[src/rtl/int_wb_arbiter.sv]
`default_nettype none
// ============================================================================
//  Module      : int_wb_arbiter
//  Description : Round-robin write-back arbiter for the integer register file
//                write port, with a pending-write scoreboard that raises a
//                RAW/WAW hazard flag for decode.
//  Revision    : 1.0 - initial release
// ============================================================================
module int_wb_arbiter #(
    parameter int NUM_REQ = 3,
    parameter int DATA_W  = 32,
    parameter int ADDR_W  = 5
) (
    input  logic                       clk_i,
    input  logic                       rst_i,
    input  logic [NUM_REQ-1:0]         req_valid_i,
    input  logic [NUM_REQ*ADDR_W-1:0]  req_addr_i,
    input  logic [NUM_REQ*DATA_W-1:0]  req_data_i,
    output logic [NUM_REQ-1:0]         req_ready_o,
    input  logic                       issue_valid_i,
    input  logic [ADDR_W-1:0]          issue_addr_i,
    input  logic [ADDR_W-1:0]          rs_a_addr_i,
    input  logic [ADDR_W-1:0]          rs_b_addr_i,
    input  logic                       flush_i,
    output logic                       hazard_o,
    output logic                       rf_write_enable_o,
    output logic [ADDR_W-1:0]          rf_write_addr_o,
    output logic [DATA_W-1:0]          rf_write_data_o,
    output logic [(1<<ADDR_W)-1:0]     pending_o
);

    localparam int                 c_nreg     = 1 << ADDR_W;
    localparam int                 c_ptr_w    = $clog2(NUM_REQ);
    localparam logic [c_ptr_w-1:0] c_last_req = c_ptr_w'(NUM_REQ - 1);

    // Round-robin pointer, registered write port and scoreboard state
    logic [c_ptr_w-1:0] rr_ptr_q,  rr_ptr_d;
    logic               wen_q,     wen_d;
    logic [ADDR_W-1:0]  waddr_q,   waddr_d;
    logic [DATA_W-1:0]  wdata_q,   wdata_d;
    logic [c_nreg-1:0]  pending_q, pending_d;

    // Combinational arbitration results
    logic [NUM_REQ-1:0] w_grant;
    logic [c_ptr_w-1:0] w_grant_idx;
    logic               w_found;
    logic [ADDR_W-1:0]  w_sel_addr;
    logic [DATA_W-1:0]  w_sel_data;

    // Pick the first valid requester at or after the pointer, wrapping around;
    // the outer loop is the search distance so the nearest requester wins.
    always_comb begin
        w_grant     = '0;
        w_grant_idx = '0;
        w_found     = 1'b0;
        w_sel_addr  = '0;
        w_sel_data  = '0;
        for (int i = 0; i < NUM_REQ; i++) begin
            for (int k = 0; k < NUM_REQ; k++) begin
                if (!w_found && req_valid_i[k] &&
                    (((int'(rr_ptr_q) + i) % NUM_REQ) == k)) begin
                    w_found     = 1'b1;
                    w_grant[k]  = 1'b1;
                    w_grant_idx = c_ptr_w'(k);
                    w_sel_addr  = req_addr_i[k*ADDR_W +: ADDR_W];
                    w_sel_data  = req_data_i[k*DATA_W +: DATA_W];
                end
            end
        end
    end

    // Next pointer and write-port register: a grant is always a transfer
    // because it is only ever given to a valid requester.
    always_comb begin
        rr_ptr_d = rr_ptr_q;
        wen_d    = 1'b0;
        waddr_d  = waddr_q;
        wdata_d  = wdata_q;
        if (w_found) begin
            rr_ptr_d = (w_grant_idx == c_last_req) ? '0 : w_grant_idx + 1'b1;
            // x0 writes are consumed but never reach the register file
            wen_d    = (w_sel_addr != '0);
            waddr_d  = w_sel_addr;
            wdata_d  = w_sel_data;
        end
    end

    // Scoreboard: flush or commit clears first, then a new issue sets, so a
    // same-edge issue always survives.
    always_comb begin
        pending_d = pending_q;
        if (flush_i) begin
            pending_d = '0;
        end else if (wen_q) begin
            pending_d[waddr_q] = 1'b0;
        end
        if (issue_valid_i && (issue_addr_i != '0)) begin
            pending_d[issue_addr_i] = 1'b1;
        end
        pending_d[0] = 1'b0;
    end

    // State registers; reset discards any write still in the output stage
    always_ff @(posedge clk_i or posedge rst_i) begin
        if (rst_i) begin
            rr_ptr_q  <= '0;
            wen_q     <= 1'b0;
            waddr_q   <= '0;
            wdata_q   <= '0;
            pending_q <= '0;
        end else begin
            rr_ptr_q  <= rr_ptr_d;
            wen_q     <= wen_d;
            waddr_q   <= waddr_d;
            wdata_q   <= wdata_d;
            pending_q <= pending_d;
        end
    end

    // Stall decode on a pending source (RAW) or a pending destination (WAW)
    always_comb begin
        hazard_o = (pending_q[rs_a_addr_i]  && (rs_a_addr_i  != '0)) ||
                   (pending_q[rs_b_addr_i]  && (rs_b_addr_i  != '0)) ||
                   (issue_valid_i && pending_q[issue_addr_i] && (issue_addr_i != '0));
    end

    assign req_ready_o       = w_grant;
    assign rf_write_enable_o = wen_q;
    assign rf_write_addr_o   = waddr_q;
    assign rf_write_data_o   = wdata_q;
    assign pending_o         = pending_q;

endmodule
`default_nettype wire

[config.mk]
export PLATFORM = ihp-sg13g2
export DESIGN_NAME = int_wb_arbiter
export DESIGN_NICKNAME = d
export VERILOG_FILES = /design/src/rtl/int_wb_arbiter.sv
export SDC_FILE = /design/constraint.sdc
export NUM_CORES = 1
export LEC_CHECK = 0
export BUFFER_PORTS_ARGS = -buffer_cell sg13g2_buf_4
export CAP_MARGIN = 20
export CORE_MARGIN = 22
export CORE_UTILIZATION = 33
export CTS_CLUSTER_SIZE = 7
export DETAILED_ROUTE_END_ITERATION = 16
export PLACE_DENSITY = 0.54
export SLEW_MARGIN = 25
export SYNTH_ARGS = -nofsm -noshare
export SYNTH_HDL_FRONTEND = slang
export SYNTH_SLANG_ARGS = --single-unit
[constraint.sdc]
create_clock -name clk_i -period 1.8 [get_ports clk_i]
set_input_delay 0.18 -clock clk_i [delete_from_list [all_inputs] [get_ports clk_i]]
set_output_delay 0.18 -clock clk_i [all_outputs]
set_load 0.05 [all_outputs]
==> impl_results.md, run 1 <==
- Iter 0 DRT Violations: slightly above 200
- Critical hold path startpoint: req_addr_i[2]
- Bufs on Longest Clock Path: 2
- # placed instances: 721
- Clk_skew: 4.87 ps
- Cts repair resizes: 0
- Postcts setup bufs: 0
- Max incr delay on CP: 230 ps
- Aggregate global routing overflow: 0
- Multi-input gate area: between 4000 and 5000 sq um
- Cell area power density: between 400 and 500 nW/um^2
- Pin count of the biggest net entering global routing: 17
- Initial core utilization: between 30% and 40%
- R2r startpoint: rr_ptr_q[0]
- Wire length on Metal3: 14100 um
- CP endpoint: hazard_o
- Launch point of the worst path: pending_o[16]
- Ratio of final minimum period to clock period: 86.4%
- Layout cell share with drive strength beyond 1: a little under a third
- Die area: between 40000 and 50000 sq um
- Vias in the first global route: about 5000
- Final number of setup-violating endpoints: 0
- Max-fanout violation count: 1
- Bufs and invs on worst path: 1
- Syn nets: 637
- Min-delay worst type: input port to flop
- WL Metal4: ~560 um
- LEAKAGE: slightly below 0.9 uW
- Most used DFF post-synth: dfrbpq_1
- Crit path time final: around 1600 ps
- Ordered list of cells on the worst path: mux2_1, nor3_1, or4_1, nand4_1, nor4_1, nand3_1, buf_4
- Mapped Cells: between 500 and 600
- WS Path Type: flop to output port
- Critical Path AT: 1370 ps
- Drt total wl: ~26000 um
- Non-Filler Instances: ~750
- Gr usage total: 8.55%
- Count leader, synth: o21ai_1
- Number of core rows: approximately 40
- Slew HR: 80.4%
- Post-synthesis cell area: about 8300 sq um
- Critical Path RT: 1620 ps
- Outcome: complete, but fails checks
- Clock Sinks: slightly above 70
- CP Depth: 7
- FF-to-FF End: rf_write_data_o[11]
- Die Y: a little over 200 um
- Port buffer count: 205
- Slew of the pin with the lowest slew margin: about 490 ps
- CTS tree: done
- Worst hold slack: 99.5 ps
- Hold-critical path depth: 3
- Max Cap Viol: 0
- Routed vias: between 4000 and 5000
- First-pass GRT wire length: ~39000 um
- Pre-antenna DRT Iters: 4
- RSZ-0062 raised after global routing: false
- Top sig layer: Metal4
- Clock Latency Late Sink: approximately 290 ps
- CP max-delay cell: dfrbpq_1
- Antenna violations before repair: 0
- Synth area leader: dfrbpq_1
- Peak supply drop: ~0.0095 V
- Worst Setup Start Kind: flop
- CP endpoint kind: output port
- Commonest cells in the netlist: 77 x o21ai_1, 71 x dfrbpq_1, 43 x nor2_1
- Setup TNS: 0 ps
- Ant diodes: 0
- Final ANT Viol Nets: 0
- Sequential-to-total area share from yosys stat: 41.9%
- Clk slew on worst S/H paths: roughly 30 ps
- Crit path max fanout: 5
- Ranking of synthesized cells by area: dfrbpq_1 42%, o21ai_1 8.4%, mux4_1 6.9%
- Area of the core: roughly 25000 sq um
- Die W: approximately 200 um
- Slew Limit Fails: 0
- Yosys top cell area share: about two fifths
- Final WS setup: around 250 ps
- Post-CTS Hold Buffers: 0
- FF+latch count, synth: 71
- H-tree depth: 4
- Pre-CTS setup slack: roughly 350 ps
- Avg Cell Area, Syn: 16.5 sq um
- Total clock buffers created by CTS: 17
- Fillcell total: 1443
- Max frequency: ~0.64 GHz
- Nets: 873
- Final Hold Fails: 0
- Synth-to-layout area growth: 43.2%
- Core Util, Final: around half
- R2r worst-path depth: 7
- Delay-heaviest family, CP: simple AND/OR/NAND/NOR gates
- GP Congestion: between 0.6 and 0.7
- Well Taps: 0
- Yosys warning count: 1
- Worst reg-to-reg setup slack: 380 ps
- Detailed placer's ending HPWL: ~22000 um
- Routed vias/inst: about 6.2
- DR WL/cell: 35.3 um
- Yosys cell types: 30
- Metal2 wire length: between 10000 and 15000 um
- Boundary pin count: 207
- Root Driver: buf_8
- Register area: 3480 sq um
- Residual DRC: 0
- Violated checks: fanout limit
power breakdown:
group          switching, uW  internal [uW]  total (uW)
combinational            627            473        1100
clock                    548           1340        1890
sequential              80.4           2310        2390
total                   1260           4130        5380
state kept, by name, summed over array words and instances, names as in the netlist:
signal	count
rf_write_data_o	32
pending_o	31
rf_write_addr_o	5
rr_ptr_q	2
rf_write_enable_o	1
worst min path at each step:
stage                                endpoint  slack [ps]
after CTS                  rf_write_addr_o[2]          80
after floorplan            rf_write_addr_o[2]         310
after detailed placement  rf_write_data_o[22]         300
final                      rf_write_addr_o[2]         100
after global placement     rf_write_data_o[8]         300
after global routing       rf_write_addr_o[2]          90
stage by stage:
stage / power (uW) / instance area [sq um]
floorplan: 3040 / 8310
global placement: 3500 / 11100
detailed placement: 3510 / 11100
CTS: 5420 / 11900
global route: 5560 / 11900
finish: 5380 / 11900
cell families (layout without fill, tap and decap cells):
group                  count (synthesis)  in the layout  share of synthesized area [%]
other                                  1              1                         0.0874
buffers and inverters                 58            301                           8.23
flip-flops                            71             71                           41.9
AO/OA/AOI/OAI                        160            160                           20.2
AND/OR/NAND/NOR                      184            184                           19.4
multiplexers                          30             30                           10.2
tightest hold or removal path, cell delays in order:
cell and delay [ps]:
buf_4 60, a22oi_1 60, nand2_1 60
cells in the final DEF, fill, tap and decap left out, types with 5 or more instances in the layout:
master and count:
buf_4 205, o21ai_1 77, dfrbpq_1 71, buf_1 57, nor2_1 43, nor2b_1 41, a221oi_1 38, a21oi_1 37
and2_1 36, inv_1 19, buf_16 16, nand2_1 15, mux4_1 15, mux2_1 15, nand3_1 13, nand2b_1 10
nor3_1 7, nand4_1 5, a22oi_1 5
area by class of cell:
cell class                      instances  area share (%)
Clock buffer                           17            6.30
Clock inverter                          9           0.412
Inverter                               10           0.458
Multi-Input combinational cell        374            34.8
Sequential cell                        71            29.2
Tie cell                                1          0.0610
Timing Repair Buffer                  265            28.7
layer usage:
layer	GRT usage, %	vias to the layer above
Metal1	-	2387
Metal2	18.3	2140
Metal3	16.1	92
Metal4	0.0427	0
Metal5	0	-
(Power assumes the default switching activity.)
==> run 2, diff against run 1 <==
Settings changed: CAP_MARGIN 20 to 10, CORE_MARGIN 22 to 24, GPL_TIMING_DRIVEN from default to 0.
==> run 2 against run 1 <==
Compared with the run above:
- the run still ends with fanout limit unresolved
- total power grew 1.5%
- sequential share of layout area shrank 0.82 points
- utilization grew 1.4 points
- first-iteration DRC count shrank 3.0%
- count of clock-buffer cells in the layout is the same
- clock skew shrank 1.3 ps
- sequential power is essentially flat
- setup slack lost 87 ps
- largest cell class unchanged
==> impl_results.md, run 2 (same netlist as run 1, synthesis figures left out) <==
- Outcome: complete, but fails checks
- Violated checks: fanout limit
- CP endpoint kind: output port
- Clock Latency Late Sink: 290 ps (about the same)
- Initial core utilization: 33.8% (unchanged)
- Bufs on Longest Clock Path: 2 (unchanged)
- Ordered list of cells on the worst path: buf_8, buf_16, buf_1, mux4_1, nand3_1, nand4_1, nor4_1, nand3_1, buf_4
- Iter 0 DRT Violations: 197 (-3.0%)
- Design Area, Final: 12200 sq um (+2.9%)
- Boundary pin count: 207 (unchanged)
- H-tree depth: 4 (unchanged)
- Clk_skew: 3.52 ps (-1.35 ps)
- Area of the core: 24500 sq um (unchanged)
- Most frequent CP cell: nand3_1
- Die W: 207 um (+2.0%)
- Gr usage total: 8.85% (+0.29 points)
- Area after DPL: 11400 sq um (+3.1%)
- CP max-delay cell: mux4_1
- Layout cell share with drive strength beyond 1: 32.0% (+1.2 points)
- Slew HR: 86.7% (+6.3 points)
- Critical Path RT: 1620 ps (about the same)
- Fillcell total: 1415 (-1.9%)
- Total clock buffers created by CTS: 17 (unchanged)
- Die area: 42700 sq um (+4.0%)
- Synth-to-layout area growth: 47.3%
- Commonest non-fill, non-tap cell in the layout: buf_4
- Final Hold Fails: 0 (unchanged)
- Final ANT Viol Nets: 0 (unchanged)
- CTS tree: done
- Port buffer count: 195 (-4.9%)
- Aggregate global routing overflow: 0 (unchanged)
- Routed vias/inst: 6.24 (+0.86%)
- Detailed placer's ending HPWL: 23800 um (+8.2%)
- RSZ-0062 raised after global routing: false
- Final number of setup-violating endpoints: 0 (unchanged)
- Crit path max fanout: 8 (+3)
- Critical Path AT: 1460 ps (+90 ps)
- Well Taps: 0 (unchanged)
- First-pass GRT wire length: 40800 um (+4.7%)
- WS Path Type: input port to output port
- Post-CTS Hold Buffers: 0 (unchanged)
- Max-fanout violation count: 1 (unchanged)
- Peak supply drop: 0.00691 V (-27%)
- Nets: 892 (+2.2%)
- Postcts setup bufs: 0 (unchanged)
- Worst Setup Start Kind: input port
- Vias in the first global route: 5082 (+1.1%)
- Number of core rows: 41 (unchanged)
- Slew of the pin with the lowest slew margin: 334 ps (-158 ps)
- Pin count of the biggest net entering global routing: 17 (unchanged)
- Cell area power density: 446 nW/um^2 (-1.3%)
- Max Cap Viol: 0 (unchanged)
- Antenna violations before repair: 0 (unchanged)
- DR WL/cell: 36.9 um (+4.5%)
- GP Congestion: 0.645 (+1.0%)
- Design Power: 5460 uW (+1.5%)
- Clock Sinks: 71 (unchanged)
- Number of flip-flops in the largest register: 32 (unchanged)
- Min-delay worst type: input port to flop
- Delay-heaviest family, CP: buffers and inverters
- Commonest cells after routing, fill and taps aside: 204 x buf_4, 77 x o21ai_1, 71 x dfrbpq_1
- Cts repair resizes: 0 (unchanged)
- Ant diodes: 0 (unchanged)
- Root Driver: buf_8
- Pre-antenna DRT Iters: 4 (unchanged)
- Routed vias: 4777 (+3.4%)
- Drt total wl: 28200 um (+7.1%)
- Crit path time final: 1640 ps (+87.0 ps)
- Slew Limit Fails: 0 (unchanged)
- Ratio of final minimum period to clock period: 91.2% (+4.8 points)
- Residual DRC: 0 (unchanged)
- Die Y: 207 um (+2.0%)
- LEAKAGE: 0.878 uW (-0.97%)
- Max incr delay on CP: 300 ps (+70 ps)
- Max frequency: 0.609 GHz (-5.3%)
- Bufs and invs on worst path: 4 (+3)
- Clk slew on worst S/H paths: 30 ps (about the same)
-- run 2: area by class of cell --
class / instances / area, sq um / area share, %
clock inverters: 9 / 49.0 / 0.400
tie cells: 1 / 7.26 / 0.0593
multi-input cells: 374 / 4140 / 33.8
plain buffers: 48 / 630 / 5.15
repair buffers: 236 / 3130 / 25.6
flip-flops and latches: 71 / 3480 / 28.4
inverters: 10 / 54.4 / 0.445
clock buffers: 17 / 749 / 6.12
-- run 2: report_power, final --
group | switching (uW) | internal [uW]
combinational | 647 | 517
sequential | 76.2 | 2310
clock | 567 | 1340
-- run 2: final timing paths --
| kind | from | to | slack, ps | cells past startpoint |
|---|---|---|---|---|
| min in group asynchronous | rst_i | rf_write_data_o[8] | 260 | 3 |
| setup / recovery | issue_addr_i[0] | hazard_o | 160 | 9 |
| setup reg to reg | rr_ptr_q[0] | rf_write_data_o[25] | 170 | 9 |
| max in group asynchronous | rst_i | rf_write_addr_o[2] | 970 | 5 |
| hold / removal | req_addr_i[0] | rf_write_addr_o[0] | 100 | 3 |
| hold reg to reg | rf_write_data_o[0] | rf_write_data_o[0] | 300 | 2 |
-- run 2: worst min-delay path: stages --
cell and delay, ps:
buf_4 60, a22oi_1 60, nand2_1 50
-- run 2: stage by stage --
| stage | hold WS [ps] | worst slack [ps] | TNS [ps] | cells | util, % |
|---|---|---|---|---|---|
| detailed placement | 297 | 159 | 0 | 740 | 46.6 |
| global route | 92.8 | 49.6 | 0 | 766 | 49.8 |
| CTS | 85.0 | 130 | 0 | 766 | 49.8 |
| global placement | 295 | -400 | -26720 | 699 | 45.4 |
| finish | 95.5 | 158 | 0 | 766 | 49.8 |
| floorplan | 308 | 174 | 0 | 504 | - |
-- run 2: metal layers --
metal | vias to the layer above | part of all wire, % | wire length, um | GRT usage [%]
Metal5 | - | 0.035 | 10 | 0
Metal4 | 4 | 2.0 | 563 | 0.0416
Metal3 | 100 | 52 | 14600 | 16.0
Metal2 | 2252 | 46 | 13000 | 19.6
Metal1 | 2421 | - | - | -
==> run 3, diff against run 2 <==
Settings changed: CELL_PAD_IN_SITES_DETAIL_PLACEMENT from default to 0, CELL_PAD_IN_SITES_GLOBAL_PLACEMENT from default to 1, GPL_ROUTABILITY_DRIVEN from default to 0, PLACE_DENSITY 0.54 to 0.69.
==> run 3 against run 2 <==
Compared with the run above:
- critical path depth did not move
- largest power group unchanged
- total power fell by 0.28%
- via count fell by 0.31%
- routed wire length fell by 0.99%
- fmax rose by 0.87%
- largest cell class unchanged
- cell count rose by 0.13%
- critical endpoint is now rf_write_data_o[25]
- global-route usage barely moved
- the flow still finishes with violations (fanout limit)
- worst hold slack improved by 2.9 ps
- combinational power barely moved
- sequential power barely moved
- count of clock-buffer cells in the layout did not move
==> impl_results.md, run 3 (same netlist as run 1, synthesis figures left out) <==
- Slew HR: 85.9% (-0.81 points)
- Final Hold Fails: 0 (unchanged)
- Aggregate global routing overflow: 0 (unchanged)
- Initial core utilization: 33.8% (unchanged)
- Routed vias: 4762 (-0.31%)
- Ordered list of cells on the worst path: nor2b_2, o21ai_1, a21oi_2, buf_4, buf_1, buf_4, buf_1, a221oi_1, a21oi_1
- Seq pwr share: 43.8% (about the same)
- FF-to-FF End: rf_write_data_o[25]
- Max-fanout violation count: 1 (unchanged)
- CP endpoint: rf_write_data_o[25]
- WL Metal4: 585 um (+3.9%)
- Critical hold path startpoint: req_addr_i[2]
- Critical Path RT: 1970 ps (+350 ps)
- Vias in the first global route: 5215 (+2.6%)
- Clk slew on worst S/H paths: 30 ps (about the same)
- Final WS setup: 172 ps (+14.2 ps)
- Iter 0 DRT Violations: 248 (+26%)
- P_sw: 1270 uW (-1.2%)
- Slew of the pin with the lowest slew margin: 355 ps (+20.4 ps)
- H-tree depth: 4 (unchanged)
- P_int: 4170 uW (about the same)
- Max frequency: 0.614 GHz (+0.87%)
- Layout cell share with drive strength beyond 1: 31.9% (-0.042 points)
- First-pass GRT wire length: 41000 um (+0.32%)
- Min-delay worst type: input port to flop
- Synth-to-layout area growth: 47.3% (about the same)
- Clock power frac: 34.9% (about the same)
- Die area: 42700 sq um (unchanged)
- Root Driver: buf_8
- R2r worst-path depth: 9 (unchanged)
- Port buffer count: 195 (unchanged)
- Gr usage total: 8.83% (-0.011 points)
- Metal2 wire length: 12900 um (-0.70%)
- Post-CTS Hold Buffers: 0 (unchanged)
- CP max-delay cell: dfrbpq_1
- Number of core rows: 41 (unchanged)
- LEAKAGE: 0.872 uW (-0.71%)
- Total clock buffers created by CTS: 17 (unchanged)
- Final number of setup-violating endpoints: 0 (unchanged)
- Nets: 893 (+0.11%)
- Wire length on Metal3: 14400 um (-1.6%)
- Detailed placer's ending HPWL: 23500 um (-1.0%)
- Slew Limit Fails: 0 (unchanged)
- Worst reg-to-reg setup slack: 170 ps (about the same)
- Commonest non-fill, non-tap cell in the layout: buf_4
- Ant diodes: 0 (unchanged)
- Combinational fraction of design power: 21.3% (about the same)
- Boundary pin count: 207 (unchanged)
- Commonest cells after routing, fill and taps aside: 204 x buf_4, 77 x o21ai_1, 71 x dfrbpq_1
- Postcts setup bufs: 0 (unchanged)
- Bufs on Longest Clock Path: 2 (unchanged)
- Die Y: 207 um (unchanged)
- CTS tree: done
- Crit path max fanout: 8 (unchanged)
- DR WL/cell: 36.4 um (-1.1%)
- Clock Latency Late Sink: 300 ps (about the same)
- Clock Sinks: 71 (unchanged)
- Launch point of the worst path: rr_ptr_q[0]
- Ratio of final minimum period to clock period: 90.4% (-0.79 points)
- Outcome: complete, but fails checks
- Design Power: 5450 uW (-0.28%)
- Final ANT Viol Nets: 0 (unchanged)
- Pre-antenna DRT Iters: 4 (unchanged)
- Die W: 207 um (unchanged)
- Switching Fraction: 23.4% (-0.22 points)
- Max Cap Viol: 0 (unchanged)
- Peak supply drop: 0.00601 V (-13%)
- Clk_skew: 4.97 ps (+1.44 ps)
- Worst Setup Start Kind: flop
- Number of flip-flops in the largest register: 32 (unchanged)
- Area of the core: 24500 sq um (unchanged)
- Cell area power density: 445 nW/um^2 (-0.34%)
- Max incr delay on CP: 230 ps (-70 ps)
- CP endpoint kind: flop
- Crit path time final: 1630 ps (-14.2 ps)
- Routed vias/inst: 6.21 (-0.44%)
- RSZ-0062 raised after global routing: false
- Residual DRC: 0 (unchanged)
- WS Path Type: flop to flop
- Cts repair resizes: 0 (unchanged)
- Well Taps: 0 (unchanged)
- Pre-CTS setup slack: 164 ps (+4.71 ps)
- Pin count of the biggest net entering global routing: 17 (unchanged)
- R2r startpoint: rr_ptr_q[0]
- Critical Path AT: 1790 ps (+330 ps)
- Drt total wl: 28000 um (-0.99%)
- Violated checks: fanout limit
- Antenna violations before repair: 0 (unchanged)
## run 3: worst min path at each step
stage	to	cells after the start
detailed placement	rf_write_data_o[20]	2
CTS	rf_write_addr_o[2]	3
floorplan	rf_write_addr_o[2]	2
global placement	rf_write_data_o[28]	2
finish	rf_write_addr_o[2]	3
global route	rf_write_addr_o[2]	3
## run 3: power by group through the flow
stage / registers [uW] / logic [uW] / clock network [uW]
2_1_floorplan: 2620 / 422 / 0
3_3_place_gp: 2410 / 1130 / 0
3_5_place_dp: 2400 / 1170 / 0
4_1_cts: 2390 / 1170 / 1920
5_1_grt: 2400 / 1240 / 1990
6_report: 2390 / 1160 / 1900
## run 3: metal layers
| layer | vias to the layer above | part of all wire (%) | track usage (%) |
|---|---|---|---|
| Metal3 | 101 | 52 | 16.1 |
| Metal2 | 2233 | 46 | 19.4 |
| Metal1 | 2426 | - | - |
| Metal4 | 2 | 2.1 | 0.198 |
| Metal5 | - | 0.11 | 0 |
## run 3: per-stage QoR
stage               setup TNS (ps)  std cells  util (%)  instance area [sq um]  hold slack (ps)
global placement            -26990        699      45.4                  11100              296
global route                     0        767      49.9                  12200              102
finish                           0        767      49.9                  12200             98.4
detailed placement               0        741      46.6                  11400              295
CTS                              0        767      49.9                  12200             83.7
floorplan                        0        504         -                   8310              308
## run 3: final cells by class
cell class,instances,area (sq um)
Buffer,48,630
Fill cell,1437,12300
Tie cell,1,7.26
Clock inverter,9,49.0
Sequential cell,71,3480
Timing Repair Buffer,237,3140
Inverter,10,54.4
Clock buffer,17,749
Multi-Input combinational cell,374,4140
## run 3: worst max-delay path, delay by kind of cell, from the launching register on
kind	cells	cell delay, ps
flops	1	230
simple gates	1	140
compound gates	4	450
buf+inv	4	680
